<file path="src/rtl/mem_router_pkg.sv">
// Shared types and decode helpers for the memory-bus router.
package mem_router_pkg;

  typedef enum logic {IDLE, WAIT} state_t;

  localparam int unsigned MAX_BANKS = 4;

  // Read latency nibble of bank `sel` from the packed latency table.
  function automatic logic [3:0] bank_lat(input logic [15:0] lat, input int unsigned sel);
    logic [15:0] sh;
    sh = lat >> (sel * 4);
    return (sel < MAX_BANKS) ? sh[3:0] : 4'd0;
  endfunction

  function automatic logic bank_mapped(input int unsigned sel, input int unsigned num_banks);
    return sel < num_banks;
  endfunction

endpackage

</file>
<file path="src/rtl/mem_router.sv">
// Memory-bus router: decodes the bank-select field, strobes one bank per
// accepted request and returns a single-cycle response after the bank latency.
module mem_router
  import mem_router_pkg::*;
#(
  parameter int unsigned NUM_BANKS = 2,
  parameter int unsigned SEL_LO    = 17,
  parameter int unsigned SEL_W     = 2,
  parameter logic [15:0] BANK_LAT  = 16'h1111
) (
  input  logic                      clk,
  input  logic                      rst,
  input  logic                      req_valid,
  output logic                      req_ready,
  input  logic                      req_write,
  input  logic [3:0]                req_wmask,
  input  logic [31:0]               req_addr,
  input  logic [31:0]               req_wdata,
  output logic                      resp_valid,
  output logic [31:0]               resp_rdata,
  output logic                      resp_err,
  output logic [31:0]               err_addr,
  output logic [NUM_BANKS-1:0]      bank_en,
  output logic [NUM_BANKS-1:0]      bank_write,
  output logic [4*NUM_BANKS-1:0]    bank_wmask,
  output logic [31:0]               bank_addr,
  output logic [31:0]               bank_wdata,
  input  logic [32*NUM_BANKS-1:0]   bank_rdata
);

  if (NUM_BANKS < 1 || NUM_BANKS > MAX_BANKS || (1 << SEL_W) < NUM_BANKS) begin : g_bad_cfg
    $error("mem_router: illegal NUM_BANKS/SEL_W combination");
  end

  state_t           state, state_nxt;
  logic [3:0]       cnt, cnt_nxt;
  logic [SEL_W-1:0] sel, sel_q;
  logic             write_q, err_q;
  logic             mapped, accept;
  logic [3:0]       lat_sel, cnt_load;
  logic [31:0]      rd_mux;

  assign sel      = req_addr[SEL_LO +: SEL_W];
  assign mapped   = bank_mapped(32'(sel), NUM_BANKS);
  assign lat_sel  = bank_lat(BANK_LAT, 32'(sel));
  assign cnt_load = (mapped && !req_write) ? lat_sel : 4'd1;

  assign resp_valid = (state == WAIT) && (cnt == 4'd1);
  assign req_ready  = (state == IDLE) || resp_valid;
  // A request presented while reset is held must not reach any bank.
  assign accept     = req_valid && req_ready && !rst;

  assign bank_addr  = req_addr;
  assign bank_wdata = req_wdata;

  always_comb begin
    state_nxt = state;
    cnt_nxt   = cnt;
    case (state)
      IDLE: begin
        if (accept) begin
          state_nxt = WAIT;
          cnt_nxt   = cnt_load;
        end
      end
      WAIT: begin
        if (resp_valid) begin
          if (accept) begin
            state_nxt = WAIT;
            cnt_nxt   = cnt_load;
          end else begin
            state_nxt = IDLE;
          end
        end else begin
          cnt_nxt = cnt - 4'd1;
        end
      end
      default: state_nxt = IDLE;
    endcase
  end

  always_ff @(posedge clk or posedge rst) begin
    if (rst) begin
      state    <= IDLE;
      cnt      <= '0;
      sel_q    <= '0;
      write_q  <= 1'b0;
      err_q    <= 1'b0;
      err_addr <= '0;
    end else begin
      state <= state_nxt;
      cnt   <= cnt_nxt;
      if (accept) begin
        sel_q   <= sel;
        write_q <= req_write;
        err_q   <= !mapped;
        if (!mapped) err_addr <= req_addr;
      end
    end
  end

  always_comb begin
    bank_en    = '0;
    bank_write = '0;
    bank_wmask = '0;
    for (int unsigned i = 0; i < NUM_BANKS; i++) begin
      if (accept && mapped && (sel == SEL_W'(i))) begin
        bank_en[i] = 1'b1;
        if (req_write) begin
          bank_write[i]       = 1'b1;
          bank_wmask[4*i +: 4] = req_wmask;
        end
      end
    end
  end

  // Read data follows the registered select, so a response overlapping a new
  // accept still returns the previous bank's data.
  always_comb begin
    rd_mux = '0;
    for (int unsigned i = 0; i < NUM_BANKS; i++) begin
      if (sel_q == SEL_W'(i)) rd_mux = bank_rdata[32*i +: 32];
    end
  end

  assign resp_rdata = (resp_valid && !err_q && !write_q) ? rd_mux : '0;
  assign resp_err   = resp_valid && err_q;

  always_ff @(posedge clk) begin
    if (accept && mapped && !req_write) assert (lat_sel != 4'd0);
  end

endmodule

</file>
<file path="config.mk">
export PLATFORM = ihp-sg13g2
export DESIGN_NAME = mem_router
export DESIGN_NICKNAME = d
export VERILOG_FILES = /design/src/rtl/mem_router_pkg.sv /design/src/rtl/mem_router.sv
export SDC_FILE = /design/constraint.sdc
export NUM_CORES = 1
export LEC_CHECK = 0
export ABC_AREA = 1
export BUFFER_PORTS_ARGS = -buffer_cell sg13g2_buf_4
export CAP_MARGIN = 0
export CORE_MARGIN = 35
export CORE_UTILIZATION = 39
export CTS_CLUSTER_SIZE = 5
export DETAILED_ROUTE_END_ITERATION = 10
export GPL_TIMING_DRIVEN = 0
export MAX_ROUTING_LAYER = Metal4
export PLACE_DENSITY = 0.82
export SYNTH_ARGS = -nofsm -noshare
export SYNTH_HDL_FRONTEND = slang
export SYNTH_SLANG_ARGS = --single-unit
</file>
<file path="constraint.sdc">
create_clock -name clk -period 1.3 [get_ports clk]
set_input_delay 0.26 -clock clk [delete_from_list [all_inputs] [get_ports clk]]
set_output_delay 0.26 -clock clk [all_outputs]
set_load 0.02 [all_outputs]
</file>
==> results of run 1 <==
-- worst paths after layout --
| kind | end | slack (ns) | depth (start not counted) |
|---|---|---|---|
| min | err_addr[15] | 0.19 | 3 |
| min reg2reg | cnt[3] | 0.30 | 1 |
| max reg2reg | err_addr[0] | 0.02 | 14 |
| min in group asynchronous | state | 0.47 | 3 |
| max in group asynchronous | err_addr[13] | 0.52 | 4 |
| max | resp_rdata[27] | -0.19 | 10 |
-- state kept, by name, summed over array words and instances (netlist names) --
register / cells
cnt: 4
err_addr: 32
sel_q: 2
state: 1
write_q: 1
-- worst min-delay path: stages --
cell and delay [ns]:
buf_4 0.06, nand2_2 0.03, o21ai_1 0.03
-- per-layer routing --
layer	routed length, µm	GRT usage
Metal5	0	-
Metal4	570	0.00209
Metal3	14100	0.196
Metal2	11000	0.217
-- synthesized netlist by cell type --
| cell | count | area, µm² |
|---|---|---|
| a21o_1 | 1 | 12.7 |
| a22oi_1 | 32 | 347 |
| buf_1 | 75 | 544 |
| buf_16 | 3 | 136 |
| buf_8 | 4 | 94.3 |
| dfrbpq_1 | 40 | 1960 |
| inv_1 | 47 | 256 |
| inv_2 | 1 | 7.26 |
| inv_4 | 1 | 10.9 |
| nand2_1 | 8 | 58.1 |
| nand2_2 | 32 | 348 |
| nand2b_1 | 3 | 27.2 |
| nand3_1 | 2 | 18.1 |
| nand3b_1 | 1 | 12.7 |
| nand4_1 | 2 | 21.8 |
| nor2_1 | 38 | 276 |
| nor2_2 | 1 | 10.9 |
| nor2b_1 | 2 | 18.1 |
| nor3_1 | 8 | 72.6 |
| nor3_2 | 1 | 16.3 |
| o21ai_1 | 36 | 327 |
-- what timing repair did --
item	CTS	global route
setup buffers	20	11
pin swaps	3	5
gates resized for setup	140	14
setup endpoints to repair	77	74
-- power groups by stage --
stage / Clock (mW) / Sequential [mW] / Combinational [mW]
final: 0.523 / 2.74 / 3.41
after CTS: 0.536 / 2.74 / 3.32
after global routing: 0.579 / 2.79 / 3.65
after global placement: 0 / 2.72 / 2.67
after detailed placement: 0 / 2.74 / 2.82
after floorplan: 0 / 2.96 / 1.08
-- cells by family (layout without fill, tap and decap cells) --
family | count (synthesis) | in the layout | share of synthesized area
buffers and inverters | 131 | 433 | 0.229
AND/OR/NAND/NOR | 98 | 98 | 0.192
AO/OA/AOI/OAI | 69 | 69 | 0.150
flip-flops | 40 | 40 | 0.428
-- final cells by class --
class,count,share of cell area
multi-input combinational,167,0.184
buffer,82,0.0867
clock buffer,9,0.0136
sequential,40,0.205
inverter,49,0.0299
timing repair buffer,293,0.481
-- through the flow --
stage	util	total power, mW	TNS [ns]	hold WS [ns]	area (µm²)
floorplan	-	4.04	0	0.266	4580
global placement	0.739	5.39	-9.31	0.280	8150
detailed placement	0.754	5.56	-20.71	0.285	8310
CTS	0.862	6.60	-5.86	0.182	9500
global route	0.871	7.02	-11.30	0.176	9600
finish	0.871	6.67	-5.63	0.191	9600
==> summary.txt, run 1 <==
Core footprint: 11000 µm²
Clk root buf: buf_4
Pwr dens: 695 nW/µm²
Cells after DPL: 607
Placement Setup Slack: -0.578 ns
Multi-input logic area: 1760 µm²
# rows: 27
First-pass GRT wire length: 34000 µm
Total vias in the final route: 3328
Clock Latency Late Sink: 0.23 ns
Yosys reg bits: 40
CTS sink cnt: 40
Critical path capture point type: primary output
Die Area: 31800 µm²
Pint: 4.46 mW
Flop pwr share: 0.411
Pins over their fanout limit: 0
Leakage dissipation: 227 nW
# hold bufs at CTS: 0
Critical path startpoint: state
Crit path DAT: 1.23 ns
Slew Limit Headroom: 0.896
Final Instance Count excl. Fillers: 640
Worst Hold Launch: req_addr[15]
Net Count, Synth: 474
IO Count: 279
Filler cells: 351
Die Span Y: 178 µm
Worst Max-Slew Pin Slew: 0.260 ns
Tcrit/Tclk final: 1.15
FF-to-FF Start: state
Max-slew violations: 0
Final setup fails: 44
DP HPWL: 21300 µm
Placer congestion estimate: 0.940
Clock H-tree levels: 3
Failing checks: negative setup slack
Initial DRC Count: 191
Grt ovf: 0
Fmax: 0.672 GHz
Clock Power Share: 0.078
RSZ-0062 raised after global routing: true
Commonest cells after routing, fill and taps aside: 224 x buf_4, 91 x buf_1, 52 x buf_8, 44 x inv_1, 38 x nor2_2
Clock transition at the registers of the reported paths: 0.04 ns
Antenna violations before repair: 0
Largest stage delay on the critical path: 0.19 ns
N_diodes: 0
Routed WL per cell: 40.0 µm
Clk_skew: 0.00378 ns
HP Class: input port to flip-flop
Antenna Nets Post-Route: 0
I/O Buffers: 246
Vias in the first global route: 3486
Worst endpoint required time: 1.04 ns
Commonest non-fill, non-tap cell in the layout: buf_4
Final Worst Setup Slack: -0.189 ns
Fin. Hold Viols: 0
All-layer global routing usage: 0.143
Largest net degree at the start of global routing: 9
Starting Density: 0.415
CP cell instances: inv_2 > nor3_2 > nand2_2 > inv_2 > nand3b_1 > buf_4 > buf_8 > buf_16 > nor2_2 > buf_8
Post-synthesis area per instance: 13.5 µm²
Comb pwr share: 0.510
Run status: finished, violations left
Layout area overhead: 110%
Max FO, Critical Path: 8
# DRC: 0
Minimum clock period after layout: 1.49 ns
Switching power: 2.21 mW
Share of layout cells above drive strength 1: 0.598
Post-synth cell types: 21
Sw frac: 0.332
CTS tree: built
Slowest CP cell: dfrbpq_2
Seq/Total Area, Yosys: 0.428
Reg area: 1970 µm²
WS Path Type: flip-flop to primary output
Worst Path Buf+Inv: 6
VDD IR max: 16100 µV
Tap Cells: 0
Reported max-cap violation count: 0
Max clock buf depth: 2
Synthesized area: 4580 µm²
Nets: 778
Worst Setup Start Kind: flip-flop
Routed WL: 25600 µm
Die width: 178 µm
Synthesis Warnings: 1
Via density: 5.20
Largest delay share family, worst path: buffers and inverters
Num CTS Buffers: 9
Cells after Synth: 338
1st-pass router iterations: 4
Power figures use the tool's default switching activity.
==> run 2, diff against run 1 <==
==> constraint.sdc (replaced) <==
create_clock -name clk -period 1.3 [get_ports clk]
set_input_delay 0.13 -clock clk [delete_from_list [all_inputs] [get_ports clk]]
set_output_delay 0.13 -clock clk [all_outputs]
set_load 0.02 [all_outputs]
==> run 2 against run 1 <==
Compared with the run above: the run still ends with negative setup slack unresolved; setup slack improved by 0.091 ns; power up 1.5%; critical path depth fell by 4; cell area is 0.81% higher; critical endpoint unchanged; largest cell class unchanged.
==> summary.txt, run 2 (same netlist as run 1, synthesis figures left out) <==
VDD IR max: 16400 µV (+1.5%)
Commonest cells after routing, fill and taps aside: 225 x buf_4, 96 x buf_1, 50 x buf_8, 44 x inv_1, 37 x nor2_2
Final Worst Setup Slack: -0.0984 ns (+0.0908 ns)
Hold Path Depth: 3 (unchanged)
Minimum clock period after layout: 1.40 ns (-0.0908 ns)
Final setup fails: 37 (-16%)
Leakage dissipation: 225 nW (-0.66%)
Largest net degree at the start of global routing: 9 (unchanged)
Run status: finished, violations left
R2R depth: 13 (-1)
Antenna violations before repair: 0 (unchanged)
RSZ-0062 raised after global routing: true
Die Area: 31800 µm² (unchanged)
# hold bufs at CTS: 0 (unchanged)
Initial DRC Count: 212 (+11%)
Placer congestion estimate: 0.940 (unchanged)
# DRC: 0 (unchanged)
Tap Cells: 0 (unchanged)
Worst Max-Slew Pin Slew: 0.255 ns (-0.00501 ns)
Failing checks: negative setup slack
Fin. Hold Viols: 0 (unchanged)
Max FO, Critical Path: 8 (unchanged)
Nets: 782 (+0.51%)
Hold Path Sink: err_addr[15]
DP HPWL: 21300 µm (unchanged)
Die Span Y: 178 µm (unchanged)
Clk_skew: 0.00423 ns (+0.000441 ns)
Cells after DPL: 607 (unchanged)
Via density: 5.46 (+5.1%)
Share of layout cells above drive strength 1: 0.590 (-0.00838)
Placement Setup Slack: -0.472 ns (+0.105 ns)
Max clock buf depth: 2 (unchanged)
Final Instance Count excl. Fillers: 644 (+0.63%)
Critical path capture point type: primary output
Reported max-cap violation count: 0 (unchanged)
Pins over their fanout limit: 0 (unchanged)
Starting Density: 0.415 (unchanged)
Worst Setup Start Kind: flip-flop
Tot Pwr: 6.78 mW (+1.5%)
Clock H-tree levels: 3 (unchanged)
WS Path Type: flip-flop to primary output
Clock Latency Late Sink: 0.22 ns (about the same)
Vias in the first global route: 3475 (-0.32%)
Final Instance Area: 9680 µm² (+0.81%)
Clk root buf: buf_4
Layout area overhead: 112%
Max-slew violations: 0 (unchanged)
# rows: 27 (unchanged)
Routed WL: 27200 µm (+6.3%)
Die width: 178 µm (unchanged)
N_diodes: 0 (unchanged)
Grt ovf: 0 (unchanged)
All-layer global routing usage: 0.142 (-0.000726)
Worst endpoint required time: 1.17 ns (+0.13 ns)
Num CTS Buffers: 9 (unchanged)
HP Class: input port to flip-flop
IO Count: 279 (unchanged)
1st-pass router iterations: 4 (unchanged)
CTS sink cnt: 40 (unchanged)
Antenna Nets Post-Route: 0 (unchanged)
RR Endpoint: err_addr[6]
Clock transition at the registers of the reported paths: 0.04 ns (about the same)
Tcrit/Tclk final: 1.08 (-0.0698)
I/O Buffers: 246 (unchanged)
Commonest non-fill, non-tap cell in the layout: buf_4
Crit path DAT: 1.27 ns (+0.04 ns)
Worst Hold Launch: req_addr[15]
Total vias in the final route: 3518 (+5.7%)
Slew Limit Headroom: 0.898 (+0.00200)
Max reg flops: 32 (unchanged)
Routed WL per cell: 42.3 µm (+5.7%)
FF-to-FF Start: state
R2R setup slack: 0.05 ns (+0.03 ns)
Core footprint: 11000 µm² (unchanged)
Top Registers: err_addr x32, cnt x4, sel_q x2
CTS tree: built
Largest reg by FF count: err_addr
Fmax: 0.715 GHz (+6.5%)
Pwr dens: 700 nW/µm² (+0.73%)
First-pass GRT wire length: 33800 µm (-0.47%)
DP Area: 8310 µm² (unchanged)
run 2: cell count changes in the layout (fill, tap and decap cells not counted), moves of 2 or more:
cell / previous run / this run
buf_1: 91 / 96
buf_16: 8 / 10
buf_2: 9 / 7
buf_8: 52 / 50
run 2: per-layer routing:
metal   GRT usage  vias up  routed length (µm)
Metal1          -     1665                   -
Metal2      0.216     1694               11900
Metal3      0.195      159               14200
Metal4    0.00265        0                1130
Metal5          -        -                   0
run 2: area by class of cell:
type,count,area (µm²)
Clock buffer,9,131
Inverter,49,294
Fill cell,341,1340
Sequential cell,40,1970
Timing Repair Buffer,297,4670
Buffer,82,856
Multi-Input combinational cell,167,1760
run 2: stage by stage:
stage                util  setup TNS (ns)  hold slack, ns
floorplan               -               0           0.223
global placement    0.739           -2.05           0.280
detailed placement  0.754          -12.70           0.285
CTS                 0.847          -0.581          0.0522
global route        0.878           -5.04          0.0450
finish              0.878           -1.45          0.0621
run 2: report_power, final:
group          switching (mW)  internal (mW)  total, mW
logic                    1.77           1.73       3.51
registers               0.240           2.51       2.75
clock network           0.268          0.254      0.521
total                    2.28           4.49       6.78
run 2: what timing repair did:
item | CTS | global route
setup buffers | 20 | 13
pin swaps | 1 | 6
gates resized for setup | 115 | 36
endpoints found under the setup margin | 75 | 72
run 2: worst max-delay path, stage by stage, from the launching register on:
cell and delay (ns):
dfrbpq_1 0.21, nor2b_2 0.17, buf_1 0.15, buf_2 0.17
a22oi_1 0.12, nor2_2 0.12, buf_8 0.10
run 2: how the worst max path moves through the flow:
stage	endpoint	slack (ns)	depth (start not counted)	startpoint
CTS	bank_wmask[3]	-0.04	9	state
detailed placement	err_addr[23]	-0.47	12	state
floorplan	resp_rdata[10]	0.20	8	state
global placement	err_addr[7]	-0.06	2	rst
global route	bank_write[1]	-0.16	10	state
finish	resp_rdata[27]	-0.1	6	sel_q[0]
